File: src/rtl/nec_uart_packetizer_if.sv
// nec_uart_packetizer_if
//   Bundles the packetizer's frame-input, UART-handshake and status signals.
//   Signal names keep their i_/o_ prefixes as seen from the packetizer itself.
//   Signals:
//     i_frame_valid  1-cycle strobe, i_frame holds a decoded NEC frame
//     i_frame[31:0]  [7:0]=addr [15:8]=~addr [23:16]=cmd [31:24]=~cmd
//     i_repeat       1-cycle strobe, NEC repeat code received
//     o_tx_valid     1-cycle strobe to the UART transmitter
//     o_tx_data[7:0] byte to the UART transmitter, held until the next strobe
//     i_tx_done      1-cycle strobe from the UART transmitter, byte finished
//     o_busy         packetizer not idle or FIFO not empty
//     o_bad_frame    1-cycle pulse, frame failed the inversion check
//     o_drop         1-cycle pulse, packet lost because the FIFO was full
//     o_timeout      1-cycle pulse, UART never acknowledged, packet abandoned
//   Modports:
//     master  the surrounding system (decoder + UART side)
//     slave   the packetizer
interface nec_uart_packetizer_if;
  logic        i_frame_valid;
  logic [31:0] i_frame;
  logic        i_repeat;
  logic        o_tx_valid;
  logic [7:0]  o_tx_data;
  logic        i_tx_done;
  logic        o_busy;
  logic        o_bad_frame;
  logic        o_drop;
  logic        o_timeout;

  modport master (
    output i_frame_valid, i_frame, i_repeat, i_tx_done,
    input  o_tx_valid, o_tx_data, o_busy, o_bad_frame, o_drop, o_timeout
  );

  modport slave (
    input  i_frame_valid, i_frame, i_repeat, i_tx_done,
    output o_tx_valid, o_tx_data, o_busy, o_bad_frame, o_drop, o_timeout
  );
endinterface

File: src/rtl/nec_uart_packetizer.sv
// nec_uart_packetizer
//   Sits between the NEC frame decoder and the UART transmitter. Each decoded
//   frame is checked (addr/~addr, cmd/~cmd), repeat codes replay the last good
//   frame, packets are queued in a small FIFO and sent one byte per UART
//   handshake (o_tx_valid -> i_tx_done).
//   Packet: HDR_BYTE, TYPE (0x01 frame / 0x02 repeat), ADDR, CMD [, CHK].
//   Build option: define NEC_PKT_CHECKSUM_EN to append CHK = TYPE^ADDR^CMD
//   (5-byte packets); otherwise packets are 4 bytes.
//   Ports:
//     clk  system clock
//     rst  asynchronous, active-high reset
//     bus  nec_uart_packetizer_if.slave (frame input, UART handshake, status)
//   Parameters:
//     FIFO_DEPTH   packet FIFO entries, power of 2, >= 2
//     HDR_BYTE     first byte of every packet
//     TIMEOUT_CYC  cycles waiting for i_tx_done before the packet is abandoned
module nec_uart_packetizer #(
  parameter int          FIFO_DEPTH  = 4,
  parameter logic [7:0]  HDR_BYTE    = 8'hA5,
  parameter int          TIMEOUT_CYC = 200000
) (
  input logic                  clk,
  input logic                  rst,
  nec_uart_packetizer_if.slave bus
);

  localparam int AW  = $clog2(FIFO_DEPTH);
  localparam int WDW = $clog2(TIMEOUT_CYC + 1);
  localparam logic [WDW-1:0] WD_LAST = WDW'(TIMEOUT_CYC - 1);

`ifdef NEC_PKT_CHECKSUM_EN
  localparam logic [2:0] LAST_IDX = 3'd4;
`else
  localparam logic [2:0] LAST_IDX = 3'd3;
`endif

  typedef struct packed {
    logic       is_rep;
    logic [7:0] addr;
    logic [7:0] cmd;
  } entry_t;

  typedef enum logic [1:0] {S_IDLE, S_SEND, S_WAIT} state_t;

  // Byte i of the packet described by e. Byte 0 is loaded straight from
  // HDR_BYTE when a packet is popped, the rest come from here.
  function automatic logic [7:0] pkt_byte(input entry_t e, input logic [2:0] i);
    logic [7:0] type_b;
    type_b = e.is_rep ? 8'h02 : 8'h01;
    case (i)
      3'd0:    pkt_byte = HDR_BYTE;
      3'd1:    pkt_byte = type_b;
      3'd2:    pkt_byte = e.addr;
      3'd3:    pkt_byte = e.cmd;
`ifdef NEC_PKT_CHECKSUM_EN
      3'd4:    pkt_byte = type_b ^ e.addr ^ e.cmd;
`endif
      default: pkt_byte = 8'h00;
    endcase
  endfunction

  // ---------------------------------------------------------------------------
  // Frame check and push request
  // ---------------------------------------------------------------------------
  logic [7:0] f_addr, f_naddr, f_cmd, f_ncmd;
  logic       frame_good;
  logic       push_req;
  entry_t     push_entry;

  logic       last_valid;
  logic [7:0] last_addr, last_cmd;

  assign f_addr  = bus.i_frame[7:0];
  assign f_naddr = bus.i_frame[15:8];
  assign f_cmd   = bus.i_frame[23:16];
  assign f_ncmd  = bus.i_frame[31:24];

  assign frame_good = ((f_addr ^ f_naddr) == 8'hFF) && ((f_cmd ^ f_ncmd) == 8'hFF);

  // A frame strobe always wins over a coincident repeat strobe.
  always_comb begin
    // NOTE: every output of a combinational block gets a default first, so no
    // path through it can leave a value held and infer a latch.
    push_req   = 1'b0;
    push_entry = '0;
    if (bus.i_frame_valid) begin
      push_req   = frame_good;
      push_entry = '{is_rep: 1'b0, addr: f_addr, cmd: f_cmd};
    end else if (bus.i_repeat && last_valid) begin
      push_req   = 1'b1;
      push_entry = '{is_rep: 1'b1, addr: last_addr, cmd: last_cmd};
    end
  end

  always_ff @(posedge clk or posedge rst) begin
    // NOTE: state is updated with non-blocking assignments so every register
    // samples pre-edge values regardless of statement order.
    if (rst) begin
      last_valid <= 1'b0;
      last_addr  <= 8'h00;
      last_cmd   <= 8'h00;
    end else if (bus.i_frame_valid && frame_good) begin
      last_valid <= 1'b1;
      last_addr  <= f_addr;
      last_cmd   <= f_cmd;
    end
  end

  // ---------------------------------------------------------------------------
  // Packet FIFO. Pointers carry one extra wrap bit to tell full from empty.
  // Fullness is judged on the registered pointers, so a pop in the same cycle
  // never makes room for a push.
  // ---------------------------------------------------------------------------
  entry_t        mem [FIFO_DEPTH];
  logic [AW:0]   wr_ptr, rd_ptr;
  logic          fifo_empty, fifo_full;
  logic          push_ok, pop;

  assign fifo_empty = (wr_ptr == rd_ptr);
  assign fifo_full  = (wr_ptr[AW] != rd_ptr[AW]) && (wr_ptr[AW-1:0] == rd_ptr[AW-1:0]);
  assign push_ok    = push_req && !fifo_full;

  // NOTE: the storage array has no reset; the pointers alone define which
  // entries are valid, so clearing the data would only cost logic.
  always_ff @(posedge clk) begin
    if (push_ok) mem[wr_ptr[AW-1:0]] <= push_entry;
  end

  always_ff @(posedge clk or posedge rst) begin
    if (rst) begin
      wr_ptr <= '0;
      rd_ptr <= '0;
    end else begin
      if (push_ok) wr_ptr <= wr_ptr + 1'b1;
      if (pop)     rd_ptr <= rd_ptr + 1'b1;
    end
  end

  // ---------------------------------------------------------------------------
  // Status pulses, one cycle after the offending input
  // ---------------------------------------------------------------------------
  logic bad_frame_q, drop_q;

  always_ff @(posedge clk or posedge rst) begin
    if (rst) begin
      bad_frame_q <= 1'b0;
      drop_q      <= 1'b0;
    end else begin
      bad_frame_q <= bus.i_frame_valid && !frame_good;
      drop_q      <= push_req && fifo_full;
    end
  end

  // ---------------------------------------------------------------------------
  // Transmit FSM
  // ---------------------------------------------------------------------------
  state_t         state, next_state;
  entry_t         cur;
  logic [2:0]     idx;
  logic [7:0]     tx_data_q;
  logic [WDW-1:0] wd;
  logic           wd_expired;

  assign wd_expired = (wd == WD_LAST);

  always_ff @(posedge clk or posedge rst) begin
    if (rst) state <= S_IDLE;
    else     state <= next_state;
  end

  always_comb begin
    next_state = state;
    case (state)
      S_IDLE: if (!fifo_empty) next_state = S_SEND;
      S_SEND: next_state = S_WAIT;
      S_WAIT: begin
        if (bus.i_tx_done)   next_state = (idx == LAST_IDX) ? S_IDLE : S_SEND;
        else if (wd_expired) next_state = S_IDLE;
      end
      default: next_state = S_IDLE;
    endcase
  end

  logic tx_valid, busy, timeout;

  always_comb begin
    tx_valid = (state == S_SEND);
    pop      = (state == S_IDLE) && !fifo_empty;
    busy     = (state != S_IDLE) || !fifo_empty;
    // i_tx_done in the expiry cycle still counts as an acknowledge.
    timeout  = (state == S_WAIT) && !bus.i_tx_done && wd_expired;
  end

  // Packet register, byte index, output byte and watchdog. o_tx_data is
  // loaded as the FSM enters SEND so it is valid together with the strobe
  // and holds until the next one.
  always_ff @(posedge clk or posedge rst) begin
    if (rst) begin
      cur       <= '0;
      idx       <= 3'd0;
      tx_data_q <= 8'h00;
      wd        <= '0;
    end else begin
      case (state)
        S_IDLE: begin
          if (!fifo_empty) begin
            cur       <= mem[rd_ptr[AW-1:0]];
            idx       <= 3'd0;
            tx_data_q <= HDR_BYTE;
          end
        end
        S_SEND: wd <= '0;
        S_WAIT: begin
          wd <= wd + 1'b1;
          if (bus.i_tx_done && idx != LAST_IDX) begin
            idx       <= idx + 3'd1;
            tx_data_q <= pkt_byte(cur, idx + 3'd1);
          end
        end
        default: ;
      endcase
    end
  end

  assign bus.o_tx_valid  = tx_valid;
  assign bus.o_tx_data   = tx_data_q;
  assign bus.o_busy      = busy;
  assign bus.o_bad_frame = bad_frame_q;
  assign bus.o_drop      = drop_q;
  assign bus.o_timeout   = timeout;

endmodule
File: src/flat_wrapper.sv
// flat-port wrapper written by rule: the top's interface ports become plain ports
module nec_uart_packetizer_flat 
#(
  parameter int          FIFO_DEPTH  = 4,
  parameter logic [7:0]  HDR_BYTE    = 8'hA5,
  parameter int          TIMEOUT_CYC = 200000
)
  (clk, rst, bus_i_frame_valid, bus_i_frame, bus_i_repeat, bus_i_tx_done, bus_o_tx_valid, bus_o_tx_data, bus_o_busy, bus_o_bad_frame, bus_o_drop, bus_o_timeout);
  nec_uart_packetizer_if bus_i ();
  input logic clk;
  input logic rst;
  input wire logic [$bits(bus_i.i_frame_valid)-1:0] bus_i_frame_valid;
  input wire logic [$bits(bus_i.i_frame)-1:0] bus_i_frame;
  input wire logic [$bits(bus_i.i_repeat)-1:0] bus_i_repeat;
  input wire logic [$bits(bus_i.i_tx_done)-1:0] bus_i_tx_done;
  output wire logic [$bits(bus_i.o_tx_valid)-1:0] bus_o_tx_valid;
  output wire logic [$bits(bus_i.o_tx_data)-1:0] bus_o_tx_data;
  output wire logic [$bits(bus_i.o_busy)-1:0] bus_o_busy;
  output wire logic [$bits(bus_i.o_bad_frame)-1:0] bus_o_bad_frame;
  output wire logic [$bits(bus_i.o_drop)-1:0] bus_o_drop;
  output wire logic [$bits(bus_i.o_timeout)-1:0] bus_o_timeout;
  assign bus_i.i_frame_valid = bus_i_frame_valid;
  assign bus_i.i_frame = bus_i_frame;
  assign bus_i.i_repeat = bus_i_repeat;
  assign bus_i.i_tx_done = bus_i_tx_done;
  assign bus_o_tx_valid = bus_i.o_tx_valid;
  assign bus_o_tx_data = bus_i.o_tx_data;
  assign bus_o_busy = bus_i.o_busy;
  assign bus_o_bad_frame = bus_i.o_bad_frame;
  assign bus_o_drop = bus_i.o_drop;
  assign bus_o_timeout = bus_i.o_timeout;
  nec_uart_packetizer #(.FIFO_DEPTH(FIFO_DEPTH), .HDR_BYTE(HDR_BYTE), .TIMEOUT_CYC(TIMEOUT_CYC)) u_core (.clk(clk), .rst(rst), .bus(bus_i));
endmodule
File: config.mk
export PLATFORM = asap7
export DESIGN_NAME = nec_uart_packetizer_flat
export DESIGN_NICKNAME = d
export VERILOG_FILES = /design/src/rtl/nec_uart_packetizer_if.sv /design/src/rtl/nec_uart_packetizer.sv /design/src/flat_wrapper.sv
export SDC_FILE = /design/constraint.sdc
export NUM_CORES = 1
export LEC_CHECK = 0
export BUFFER_PORTS_ARGS = -buffer_cell BUFx2_ASAP7_75t_R
export CAP_MARGIN = 20
export CORE_MARGIN = 3
export CORE_UTILIZATION = 50
export CORNER = BC
export CTS_CLUSTER_DIAMETER = 50
export DETAILED_ROUTE_END_ITERATION = 6
export PLACE_DENSITY = 0.71
export SETUP_SLACK_MARGIN = 30.0
export SYNTH_ARGS = -nofsm -noshare
export SYNTH_HDL_FRONTEND = slang
export SYNTH_SLANG_ARGS = --single-unit
export TNS_END_PERCENT = 30
File: constraint.sdc
# times in ps, capacitances in fF
create_clock -name clk -period 410 [get_ports clk]
set_clock_uncertainty 5 [all_clocks]
set_input_delay 123 -clock clk [delete_from_list [all_inputs] [get_ports clk]]
set_output_delay 123 -clock clk [all_outputs]
set_load 2 [all_outputs]
# After elaboration in Yosys (flattened, before gate mapping)
# Memories as Yosys holds them, arrays and structs flattened. A register that Yosys moved wholly into a read port is not among the register bits.
# Index checks and enable logic that the tools add are counted.
# Widths: inputs -> output; s select.
word_totals:
  ff_bits: 56
  ramBits: 68
  input_bits: 37
  elab_cells: 79
  mem_count: 1
memory_table:
  columns: ["memory", "words", "word_bits", "rd", "rd_ports_with_merged_regs", "wr", "line", "source"]
  rows:
  - ["u_core.mem", 4, 17, 1, 1, 1, "nec_uart_packetizer.sv:114", "entry_t mem [FIFO_DEPTH];"]
op_classes:
  add_sub_neg: 4
  eq_ne: 16
  muxes: 20
  bitwise_logic: 3
  reduce_logical: 24
ops:
  columns: ["op", "count"]
  rows:
  - ["$pmux 18 s2", 1]
  - ["$mux 17", 2]
  - ["$pmux 8 s4", 1]
  - ["$add 18x1->18 const B", 1]
  - ["$eq 18x18->1 const B", 1]
  - ["$eq 8x8->1 const B", 2]
  - ["$mux 8", 2]
  - ["$pmux 8 s2", 1]
  - ["$xor 8x8->8", 2]
  - ["$logic_and 1x1->1", 11]
  - ["$add 3x1->3 const B", 3]
  - ["$eq 3x2->1 const B", 3]
  - ["$mux 2", 4]
  - ["$mux 3", 2]
  - ["$ne 3x2->1 const B", 2]
  - ["$pmux 2 s3", 1]
  - ["$pmux 3 s2", 1]
  - ["$reduce_bool 2->1", 3]
  - ["$mux 1", 5]
  - ["$logic_not 1->1", 4]
  - ["$ne 2x2->1 const B", 2]
  - ["$reduce_and 2->1", 2]
  - ["$eq 3x1->1 const B", 1]
  - ["$eq 3x3->1", 1]
  - ["other kinds (9)", 9]

# Depth between registers and ports, before layout
# Gate-level depths: netlist of the first run.
depth:
  ltp_word: 7
  mapped_depth: 9
  mapped_depth_nobuf: 7

# Least setup slack after synthesis of the first run
# OpenSTA, ideal clock, no wires.
synth_path:
  path_kind: "input -> register"
  from: "in bus_i_frame[28]"
  to: "mem u_core.mem[3][10] (netlist name)"
  arrival_time_ps: 317.4
  t_required_ps: 390.1
  slack_ps: 72.7
  cell_stages: 9
  path_cell_list: "XOR2x2 -> AND4x1 -> AND5x1 -> AO32x1 -> BUFx2 -> BUFx3 -> NAND2x2 -> BUFx3 -> AOI21x1"
synth_between:
  elab_chain_len: 7
synth_lines:
  columns: ["item", "line", "source"]
  rows:
  - ["start, declared", "flat_wrapper.sv:13", "input wire logic [$bits(bus_i.i_frame)-1:0] bus_i_frame;"]
  - ["$xor 8x8->8", "nec_uart_packetizer.sv:78", "assign frame_good = ((f_addr ^ f_naddr) == 8'hFF) && ((f_cmd ^ f_ncmd) == 8'hFF);"]
  - ["$eq 8x8->1", "nec_uart_packetizer.sv:78", null]
  - ["$logic_and 1x1->1", "nec_uart_packetizer.sv:78", null]
  - ["$mux 1", "nec_uart_packetizer.sv:86", "if (bus.i_frame_valid) begin"]
  - ["$logic_and 1x1->1", "nec_uart_packetizer.sv:121", "assign push_ok = push_req && !fifo_full;"]
  - ["$mux 1", "nec_uart_packetizer.sv:126", "if (push_ok) mem[wr_ptr[AW-1:0]] <= push_entry;"]
  - ["$mux 1 (not written as such)", "nec_uart_packetizer.sv:126", null]
  - ["end, declared", "nec_uart_packetizer.sv:114", null]
# Every way passes these cells.

# Worst setup path in the final report of the first run
layout_path:
  from: "reg u_core.wd[14]"
  to: "out bus_o_timeout"
layout_between:
  elab_chain_len: 2
layout_lines:
  columns: ["item", "line", "source"]
  rows:
  - ["start, declared", "nec_uart_packetizer.sv:161", "logic [WDW-1:0] wd;"]
  - ["start signal, assigned", "nec_uart_packetizer.sv:214", "wd <= wd + 1'b1;"]
  - ["$eq 18x18->1", "nec_uart_packetizer.sv:164", "assign wd_expired = (wd == WD_LAST);"]
  - ["$logic_and 1x1->1", "nec_uart_packetizer.sv:191", "timeout = (state == S_WAIT) && !bus.i_tx_done && wd_expired;"]
  - ["end, declared", "flat_wrapper.sv:21", "output wire logic [$bits(bus_i.o_timeout)-1:0] bus_o_timeout;"]
# Every way passes these cells.

==> results of run 1 <==
## final timing paths
check | endpoint | slack, ps | from | cells past startpoint
setup / recovery | bus_o_timeout | 33 | u_core.wd[14]$_DFFE_PP0P_ | 7
hold / removal | u_core.mem[1][15]$_DFFE_PP_ | 30 | u_core.mem[1][15]$_DFFE_PP_ | 1
setup reg to reg | u_core.idx[1]$_DFFE_PP0P_ | 95 | u_core.wr_ptr[1]$_DFFE_PP0P_ | 7
hold reg to reg | u_core.mem[1][15]$_DFFE_PP_ | 30 | u_core.mem[1][15]$_DFFE_PP_ | 1
max in group asynchronous | u_core.bus.o_tx_data[2]$_DFFE_PP0P_ | 233 | rst | 3
min in group asynchronous | u_core.last_cmd[5]$_DFFE_PP0P_ | 83 | rst | 2
## critical path, cell delays in order (launching register included)
cell         delay (ps)
DFFASRHQNx1          48
INVx1                11
OR4x1                25
OR5x1                32
OR4x1                30
OR3x1                21
INVx1                 6
BUFx3                13
## repair_timing
item | in CTS | in global routing
endpoints found under the setup margin | 2 | 1
setup buffers | 2 | 2
gates resized for setup | 1 | 1
pin swaps | 0 | 2
## routing by layer
layer	part of all wire, %	vias to the layer above	track usage (%)
M1	-	2707	-
M2	36	3908	12.73
M3	50	373	12.17
M4	12	27	3.118
M5	1.3	0	1.284
M6	0	0	0
M7	0	-	0
## synth_stat cells (all sizes together) (3+ instances only)
master / number
XNOR2: 14
OA211: 42
AND3: 87
OAI21: 5
AO32: 6
BUF: 49
INV: 101
OR2: 4
AND2: 22
AO21: 37
AOI22: 16
OAI22: 5
OA21: 27
DFFHQN: 68
OR4: 13
NAND3: 3
NAND2: 46
XOR2: 11
OR5: 3
AOI21: 88
OR3: 16
DFFASRHQN: 73
NOR2: 9
## per-stage QoR
step | instance area (sq um) | std cells | worst slack, ps | hold WS, ps
floorplan | 107.3 | 823 | 72.68 | 29.04
global placement | 111.5 | 939 | 52.43 | 29.81
detailed placement | 111.5 | 939 | 51.75 | 30.19
CTS | 116.7 | 973 | 29.43 | 30.46
global route | 116.9 | 975 | 24.93 | 31.38
finish | 116.9 | 975 | 33.44 | 30.25
## power breakdown
group,leakage (uW),total [uW],internal (uW),switching [uW]
sequential,0.0182,958,794,163
clock,0.00449,511,284,227
combinational,0.0433,951,439,512
total,0.0660,2420,1520,902
## state kept, by name (all words and copies together) (netlist names)
signal                  count
u_core.cur                 17
u_core.rd_ptr               3
u_core.bus.o_drop           1
u_core.bus.o_bad_frame      1
u_core.state                2
u_core.last_valid           1
u_core.bus.o_tx_data        8
u_core.last_cmd             8
u_core.idx                  3
u_core.wd                  18
u_core.mem                 68
u_core.wr_ptr               3
u_core.last_addr            8
## final cells by class
| cell class | count | area (sq um) |
|---|---|---|
| multi-input combinational | 459 | 48.48 |
| tie | 73 | 3.193 |
| tap | 104 | 3.033 |
| clock inverter | 12 | 1.050 |
| clock buffer | 20 | 3.907 |
| fill | 1054 | 84.80 |
| timing repair buffer | 65 | 5.278 |
| inverter | 101 | 4.432 |
| sequential | 141 | 47.50 |
## logic make-up after synthesis
logic type	after synthesis	synth area share, %
buffers and inverters	150	7.815
AOI/OAI and AO/OA	228	24.76
and+or+nand+nor	206	17.90
DFF	141	45.63
xor gates and xnor gates	25	3.852
other	1	0.04202
==> impl_table.tex, run 1 <==
\begin{tabular}{lr}
\hline
Metric & Value \\
\hline
\multicolumn{2}{l}{\textbf{Status}} \\
Result of the run & complete, no violations \\
\multicolumn{2}{l}{\textbf{Cells and area}} \\
Top library cells by usage in the layout, fill and taps aside & INVx1 (100), AOI21x1 (88), AND3x1 (87), DFFASRHQNx1 (73), TIEHIx1 (73) \\
Antenna diode instance count & 0 \\
Nets@finish & just under 900 \\
Share of post-route cells with drive strength above 1 & 25.37\% \\
Final cell utilization of the core & slightly below 60\% \\
Most common cell after layout, fill and taps aside & INVx1 \\
Signed area change from the synthesized netlist to the final layout & 12.27\% \\
\multicolumn{2}{l}{\textbf{Synth}} \\
Area fraction of the dominant cell type after synthesis & 26.58\% \\
Ys async rst share & 51.77\% \\
Number of distinct library cell variants in the gate-level netlist after synthesis & 31 \\
Cell area after synthesis & roughly 100 sq um \\
Top flip-flop cell by instance count after synthesis & DFFASRHQNx1 \\
Proportion of synthesized chip area in sequential cells & between 40\% and 50\% \\
Number of warning messages in the yosys log & 1 \\
Seq cells post-synth & roughly 140 \\
Mean Syn Cell Area & about 0.14 sq um \\
Cell taking the most area after synthesis & DFFASRHQNx1 \\
Synth Instances & between 700 and 800 \\
Cells taking the most area after synthesis & DFFASRHQNx1 (27\%), DFFHQNx1 (19\%), AOI21x1 (9.9\%), AND3x1 (7.3\%), OA211x2 (4.7\%) \\
\multicolumn{2}{l}{\textbf{Worst setup path}} \\
Crit path DAT & 249 ps \\
Worst path required time & between 200 and 300 ps \\
Endpoint type of the worst setup path & primary output \\
Startpoint Class & register \\
Critical Setup Path Class & register to primary output \\
Critical path peak fanout & 4 \\
\multicolumn{2}{l}{\textbf{Die}} \\
Top-level I/O count & 50 \\
Chip height & 20.43 um \\
Die footprint & about 420 sq um \\
Core area & between 200 and 250 sq um \\
Number of placement rows & 52 \\
Initial core utilization & 51.62\% \\
X dimension of the die & 20.43 um \\
\multicolumn{2}{l}{\textbf{STA}} \\
Relative slew slack & between 50\% and 60\% \\
Number of failing setup endpoints in the final timing report & 0 \\
Final period demand of the worst path & around 380 ps \\
Final hold violation count & 0 \\
Maximum clock frequency & 2.656 GHz \\
Post-route clock period utilization & a little over 90\% \\
Final sum of negative setup slack & 0 ps \\
Least-Margin Pin Slew & between 150 and 200 ps \\
Unrepaired setup endpoints after global routing & true \\
Pins Over Slew Limit & 0 \\
\multicolumn{2}{l}{\textbf{Route}} \\
M4 routed wirelength & 246 um \\
Post-DR wirelength/cell & 2.086 um \\
Starting DRC count in detailed routing & approximately 130 \\
Via count & around 7000 \\
Total routed wire length on the M2 layer & around 740 um \\
M3 WL & around 1 mm \\
Detailed-route wire length & slightly above 2 mm \\
Router iterations before antenna repair & 4 \\
Average vias per placed instance & slightly above 7 \\
Remaining design rule violation count & 0 \\
Antenna-violating nets left & 0 \\
\multicolumn{2}{l}{\textbf{CTS}} \\
Hold-fix buffer count after cts & 0 \\
TritonCTS buffer count & 17 \\
Clock slew at the register clock pins of the worst setup and hold paths & 12 ps \\
Total clock sinks & between 100 and 150 \\
Later-pin clock latency in the skew report & $\sim$63 ps \\
Clock Tree Root & BUFx4 \\
Max Buffers Root-to-Sink & 2 \\
TritonCTS clock tree & done \\
Number of levels in the clock H-tree & 4 \\
\multicolumn{2}{l}{\textbf{Worst hold path}} \\
Worst hold-check path type & register to register \\
\multicolumn{2}{l}{\textbf{Power and ir drop}} \\
Total chip power & about 2400 uW \\
Static Leak & around 0.066 uW \\
Maximum vdd drop & a little over 6000 uV \\
Power per Cell Area & 20710 nW/um\^{}2 \\
\multicolumn{2}{l}{\textbf{Placement}} \\
Number of port buffers & 49 \\
Weighted congestion at the end of routability-driven global placement & approximately 0.55 \\
Detailed placer's ending HPWL & 1.438 mm \\
\multicolumn{2}{l}{\textbf{GRT}} \\
Vias in the first global route & around 6600 \\
Global route total overflow & 0 \\
Largest net degree at the start of global routing & 58 \\
GR Util All Layers & under 10\% \\
First-pass GRT wire length & 3.304 mm \\
\multicolumn{2}{l}{\textbf{Job}} \\
Max-Cap Viols & 0 \\
\hline
\end{tabular}
No activity file was read; power rests on OpenSTA's default activity.
==> run 2, diff against run 1 <==
--- a/constraint.sdc
+++ b/constraint.sdc
@@ -4,3 +4,3 @@
 set_input_delay 123 -clock clk [delete_from_list [all_inputs] [get_ports clk]]
 set_output_delay 123 -clock clk [all_outputs]
-set_load 2 [all_outputs]
+set_load 10 [all_outputs]
==> run 2 against run 1 <==
Compared with the run above: clock power about the same; die area stayed put; final cell count is the same; sequential power is essentially flat; power increased by 1.7%; worst hold slack did not move; critical path depth did not move; critical endpoint unchanged; largest cell class unchanged.
==> impl_table.tex, run 2 (synthesis results as in run 1) <==
\begin{tabular}{lr}
\hline
Metric & Value \\
\hline
\multicolumn{2}{l}{\textbf{Status}} \\
Result of the run & complete, no violations \\
\multicolumn{2}{l}{\textbf{Cells and area}} \\
Nets@finish & 895 \\
Top library cells by usage in the layout, fill and taps aside & INVx1 (100), AOI21x1 (88), AND3x1 (87), DFFASRHQNx1 (73), TIEHIx1 (73) \\
Signed area change from the synthesized netlist to the final layout & 12.33\% \\
Number of cells in the finished layout apart from fillers & 975 \\
Flip-flop count of the largest register, all copies and words added & 68 \\
Most common cell after layout, fill and taps aside & INVx1 \\
Final instance area & around 120 sq um \\
Antenna diode instance count & 0 \\
Share of post-route cells with drive strength above 1 & roughly 25\% \\
\multicolumn{2}{l}{\textbf{Worst setup path}} \\
Crit path DAT & 255 ps \\
Endpoint type of the worst setup path & primary output \\
Startpoint Class & register \\
Cells along the critical path & INVx1 -> OR4x1 -> OR5x1 -> OR4x1 -> OR3x1 -> INVx1 -> BUFx6f \\
Critical Setup Path Class & register to primary output \\
Delay of the slowest cell on the worst path & 48 ps \\
Critical path origin & u\_core.wd[14]\$\_DFFE\_PP0P\_ \\
Critical path peak fanout & 4 \\
Master of the slowest instance on the critical path & DFFASRHQNx1 \\
Startpoint of the most critical register-to-register path & u\_core.wr\_ptr[1]\$\_DFFE\_PP0P\_ \\
Worst path required time & 282 ps \\
\multicolumn{2}{l}{\textbf{STA}} \\
Final hold violation count & 0 \\
Unrepaired setup endpoints after global routing & true \\
Final sum of negative setup slack & 0 ps \\
Number of failing setup endpoints in the final timing report & 0 \\
Least-Margin Pin Slew & around 160 ps \\
Relative slew slack & 51.53\% \\
Pins Over Slew Limit & 0 \\
Maximum clock frequency & $\sim$2.6 GHz \\
Final period demand of the worst path & around 380 ps \\
Post-route clock period utilization & 93.37\% \\
\multicolumn{2}{l}{\textbf{Die}} \\
Die footprint & approximately 420 sq um \\
X dimension of the die & 20.43 um \\
Initial core utilization & between 50 and 60\% \\
Top-level I/O count & 50 \\
Number of placement rows & 52 \\
Chip height & 20.43 um \\
Core area & between 200 and 250 sq um \\
\multicolumn{2}{l}{\textbf{Power and ir drop}} \\
Switching Share & roughly two fifths \\
Gate power share & between 40\% and 50\% \\
Maximum vdd drop & about 6100 uV \\
Sw power & around 940 uW \\
Fraction of power consumed by sequential logic & $\sim$39\% \\
Cell internal power dissipation & about 1500 uW \\
Power per Cell Area & between 20000 and 25000 nW/um\^{}2 \\
Share of power burned in the clock network & 20.8\% \\
Static Leak & about 0.066 uW \\
\multicolumn{2}{l}{\textbf{CTS}} \\
Hold-fix buffer count after cts & 0 \\
Max Buffers Root-to-Sink & 2 \\
Total clock sinks & 141 \\
TritonCTS buffer count & 17 \\
Number of levels in the clock H-tree & 4 \\
Clock slew at the register clock pins of the worst setup and hold paths & 12 ps \\
Later-pin clock latency in the skew report & 63 ps \\
Clock Tree Root & BUFx4 \\
TritonCTS clock tree & done \\
\multicolumn{2}{l}{\textbf{Job}} \\
Max-Cap Viols & 0 \\
\multicolumn{2}{l}{\textbf{Placement}} \\
Cell area after placement & about 110 sq um \\
Detailed placer's ending HPWL & 1.438 mm \\
Weighted congestion at the end of routability-driven global placement & between 0.5 and 0.6 \\
Number of port buffers & 49 \\
Number of cells after detailed placement & between 900 and 1000 \\
\multicolumn{2}{l}{\textbf{Route}} \\
Antenna-violating nets left & 0 \\
Average vias per placed instance & approximately 7 \\
Total routed wire length on the M2 layer & about 740 um \\
Detailed-route wire length & about 2.0 mm \\
M4 routed wirelength & between 200 and 250 um \\
Starting DRC count in detailed routing & $\sim$130 \\
Via count & 7021 \\
Router iterations before antenna repair & 4 \\
Post-DR wirelength/cell & approximately 2.1 um \\
M3 WL & a little over 1 mm \\
Remaining design rule violation count & 0 \\
\multicolumn{2}{l}{\textbf{Worst hold path}} \\
Startpoint of the worst hold path & u\_core.mem[1][15]\$\_DFFE\_PP\_ \\
Worst hold-check path type & register to register \\
\multicolumn{2}{l}{\textbf{GRT}} \\
First-pass GRT wire length & $\sim$3.3 mm \\
Global route total overflow & 0 \\
GR Util All Layers & 6.019\% \\
Largest net degree at the start of global routing & just under 60 \\
Vias in the first global route & about 6600 \\
\hline
\end{tabular}
==> run 2: cell types whose count changed in the layout (fill, tap and decap cells not counted) <==
cell,before,now
BUFx3,12,11
BUFx6f,5,6
==> run 2: final cells by class <==
type                            instances  area [sq um]
Fill cell                            1053         84.74
Multi-Input combinational cell        459         48.48
Sequential cell                       141         47.50
Timing Repair Buffer                   65         5.336
Inverter                              101         4.432
Clock buffer                           20         3.907
Tie cell                               73         3.193
Tap cell                              104         3.033
Clock inverter                         12         1.050
==> run 2: critical path: cells and delay by family, from the launching register on <==
kind                   cells  cell delay, ps
AND/OR/NAND/NOR            4             107
buffers and inverters      3              35
flip-flops                 1              48
==> run 2: power by group through the flow <==
| stage | clock network, uW | logic (uW) | registers, uW |
|---|---|---|---|
| 3_5_place_dp | 0 | 980 | 977 |
| 4_1_cts | 512 | 991 | 960 |
| 5_1_grt | 529 | 1040 | 971 |
| 2_1_floorplan | 0 | 923 | 937 |
| 3_3_place_gp | 0 | 967 | 971 |
| 6_report | 511 | 991 | 958 |
==> run 2: stage by stage <==
stage	util, %	hold slack [ps]	power (uW)	worst slack (ps)
2_1_floorplan	-	29.04	1860	72.68
3_3_place_gp	55.28	29.81	1938	52.43
3_5_place_dp	55.28	30.19	1957	51.75
4_1_cts	57.86	30.46	2462	17.91
5_1_grt	57.98	31.38	2538	19.07
6_report	57.98	30.25	2460	27.20
==> run 2: per-layer routing <==
layer | share of wire (%) | GRT usage, % | up-vias
M1 | - | - | 2707
M2 | 36 | 12.73 | 3910
M3 | 50 | 12.17 | 377
M4 | 12 | 3.118 | 27
M5 | 1.3 | 1.284 | 0
M6 | 0 | 0 | 0
M7 | 0 | 0 | -
==> run 2: path summary, 6_finish.rpt <==
kind | cells past startpoint | to | slack [ps]
min | 1 | u_core.mem[1][15]$_DFFE_PP_ | 30
min in group asynchronous | 2 | u_core.last_cmd[5]$_DFFE_PP0P_ | 83
max | 7 | bus_o_timeout | 27
min reg2reg | 1 | u_core.mem[1][15]$_DFFE_PP_ | 30
max in group asynchronous | 3 | u_core.bus.o_tx_data[2]$_DFFE_PP0P_ | 233
max reg2reg | 7 | u_core.idx[1]$_DFFE_PP0P_ | 95
==> run 2: repair_timing <==
item,4_1_cts,5_1_grt
resized for setup,1,3
pin swaps,0,2
setup endpoints to repair,2,2
setup buffers,2,2
==> run 3, diff against run 2 <==
- BUFFER_PORTS_ARGS: -buffer_cell BUFx2_ASAP7_75t_R -> -buffer_cell BUFx4_ASAP7_75t_R
- MAX_ROUTING_LAYER: default -> M5
==> run 3 against run 2 <==
Compared with the run above: critical path depth fell by 1; via count fell by 2.0%; highest routed layer unchanged; sequential power barely moved.
==> impl_table.tex, run 3 (synthesis results as in run 1) <==
\begin{tabular}{lr}
\hline
Metric & Value \\
\hline
\multicolumn{2}{l}{\textbf{Status}} \\
Result of the run & complete, no violations \\
\multicolumn{2}{l}{\textbf{STA}} \\
Least-Margin Pin Slew & $\sim$160 ps \\
Post-route clock period utilization & between 90 and 100\% \\
Unrepaired setup endpoints after global routing & true \\
Post-route worst hold slack & slightly above 30 ps \\
Final hold violation count & 0 \\
Pins Over Slew Limit & 0 \\
Number of failing setup endpoints in the final timing report & 0 \\
Maximum clock frequency & roughly 2.6 GHz \\
Final period demand of the worst path & about 380 ps \\
Final sum of negative setup slack & 0 ps \\
Relative slew slack & 51.15\% \\
\multicolumn{2}{l}{\textbf{Die}} \\
Initial core utilization & roughly 52\% \\
Chip height & about 20 um \\
Core area & about 200 sq um \\
Die footprint & between 400 and 500 sq um \\
X dimension of the die & 20.43 um \\
Top-level I/O count & 50 \\
Number of placement rows & between 50 and 60 \\
\multicolumn{2}{l}{\textbf{GRT}} \\
Largest net degree at the start of global routing & 56 \\
Vias in the first global route & $\sim$6400 \\
First-pass GRT wire length & roughly 3.1 mm \\
GR Util All Layers & roughly 7.4\% \\
Global route total overflow & 0 \\
\multicolumn{2}{l}{\textbf{Worst setup path}} \\
Crit path buf inv count & 2 \\
Cells along the critical path & OR2x2 -> OR5x1 -> OR4x1 -> OR3x1 -> INVx1 -> BUFx6f \\
Critical path peak fanout & 7 \\
Master of the slowest instance on the critical path & DFFASRHQNx1 \\
Critical Setup Path Class & register to primary output \\
Crit path DAT & roughly 250 ps \\
Startpoint Class & register \\
Worst Reg-to-Reg Cells & 7 \\
Worst path required time & roughly 280 ps \\
Endpoint type of the worst setup path & primary output \\
Critical path depth in cells & 6 \\
Delay of the slowest cell on the worst path & 58 ps \\
CP delay by family, top & simple AND/OR/NAND/NOR gates \\
\multicolumn{2}{l}{\textbf{Worst hold path}} \\
Hold Path Cell Cnt & 1 \\
Worst hold-check path type & register to register \\
\multicolumn{2}{l}{\textbf{Route}} \\
Router iterations before antenna repair & 4 \\
Post-DR wirelength/cell & approximately 2.0 um \\
Average vias per placed instance & approximately 7.1 \\
Total routed wire length on the M2 layer & 745 um \\
Remaining design rule violation count & 0 \\
Max layer used & M5 \\
Via count & 6881 \\
M4 routed wirelength & around 230 um \\
Starting DRC count in detailed routing & 155 \\
M3 WL & a little over 900 um \\
Detailed-route wire length & around 1.9 mm \\
Antenna-violating nets left & 0 \\
\multicolumn{2}{l}{\textbf{Power and ir drop}} \\
Static Leak & 0.06861 uW \\
Power per Cell Area & about 21000 nW/um\^{}2 \\
Maximum vdd drop & about 8000 uV \\
\multicolumn{2}{l}{\textbf{CTS}} \\
Clock Tree Root & BUFx4 \\
Clock slew at the register clock pins of the worst setup and hold paths & approximately 13 ps \\
Number of levels in the clock H-tree & 4 \\
Later-pin clock latency in the skew report & $\sim$63 ps \\
Hold-fix buffer count after cts & 0 \\
Max Buffers Root-to-Sink & 2 \\
TritonCTS buffer count & 17 \\
Total clock sinks & between 100 and 150 \\
TritonCTS clock tree & done \\
\multicolumn{2}{l}{\textbf{Cells and area}} \\
Signed area change from the synthesized netlist to the final layout & 15.34\% \\
Number of cells in the finished layout apart from fillers & roughly 1000 \\
Most common cell after layout, fill and taps aside & INVx1 \\
Top library cells by usage in the layout, fill and taps aside & INVx1 (100), AOI21x1 (88), AND3x1 (87), DFFASRHQNx1 (73), TIEHIx1 (73) \\
Antenna diode instance count & 0 \\
Share of post-route cells with drive strength above 1 & 25.26\% \\
Final instance area & between 100 and 150 sq um \\
Flip-flop count of the largest register, all copies and words added & 68 \\
Nets@finish & between 800 and 900 \\
\multicolumn{2}{l}{\textbf{Placement}} \\
Detailed placer's ending HPWL & around 1.4 mm \\
Number of cells after detailed placement & between 900 and 1000 \\
Number of port buffers & 49 \\
Cell area after placement & around 110 sq um \\
Weighted congestion at the end of routability-driven global placement & roughly 0.58 \\
\multicolumn{2}{l}{\textbf{Job}} \\
Max-Cap Viols & 0 \\
\hline
\end{tabular}
==> run 3: changes by cell type in the layout (fill, tap and decap cells not counted), sizes merged <==
cell / before / now
INV: 113 / 109
CKINVDC: 0 / 4
==> run 3: layer usage <==
metal | vias up | track usage, %
M1 | 2707 | -
M2 | 3855 | 12.47
M3 | 300 | 10.82
M4 | 19 | 3.371
M5 | 0 | 1.083
M6 | 0 | -
M7 | - | -
==> run 3: final cells by class <==
type	instances	area (sq um)
Tie cell	73	3.193
Inverter	101	4.432
Timing Repair Buffer	65	6.619
Fill cell	1003	81.60
Clock buffer	20	4.680
Tap cell	104	3.033
Multi-Input combinational cell	459	48.42
Clock inverter	12	2.187
Sequential cell	141	47.50
==> run 3: what timing repair did <==
| action | in CTS | in global routing |
|---|---|---|
| gates resized for setup | 2 | 0 |
| pin swaps | 5 | 2 |
| setup buffers | 4 | 1 |
| endpoints found under the setup margin | 1 | 2 |
==> run 3: path summary, 6_finish.rpt <==
kind                                         startpoint                                   to  slack, ps
max in group asynchronous                           rst  u_core.bus.o_tx_data[3]$_DFFE_PP0P_        255
max reg2reg                u_core.wr_ptr[1]$_DFFE_PP0P_            u_core.idx[1]$_DFFE_PP0P_        101
min in group asynchronous                           rst       u_core.last_cmd[2]$_DFFE_PP0P_         72
min                         u_core.mem[1][16]$_DFFE_PP_          u_core.mem[1][16]$_DFFE_PP_         30
max                            u_core.wd[5]$_DFFE_PP0P_                        bus_o_timeout         27
min reg2reg                 u_core.mem[1][16]$_DFFE_PP_          u_core.mem[1][16]$_DFFE_PP_         30
==> run 3: per-stage QoR <==
step           util [%]  setup slack [ps]  total power (uW)
6_report          59.54             27.34              2550
2_1_floorplan         -             72.68              1860
3_3_place_gp      55.89             23.95              1943
4_1_cts           59.49             24.71              2561
5_1_grt           59.54             17.26              2635
3_5_place_dp      55.89             20.88              1961
==> run 3: power breakdown <==
part / internal (uW) / total [uW] / switching [uW]
combinational: 452 / 991 / 539
clock: 353 / 603 / 250
sequential: 794 / 956 / 162
total: 1600 / 2550 / 951
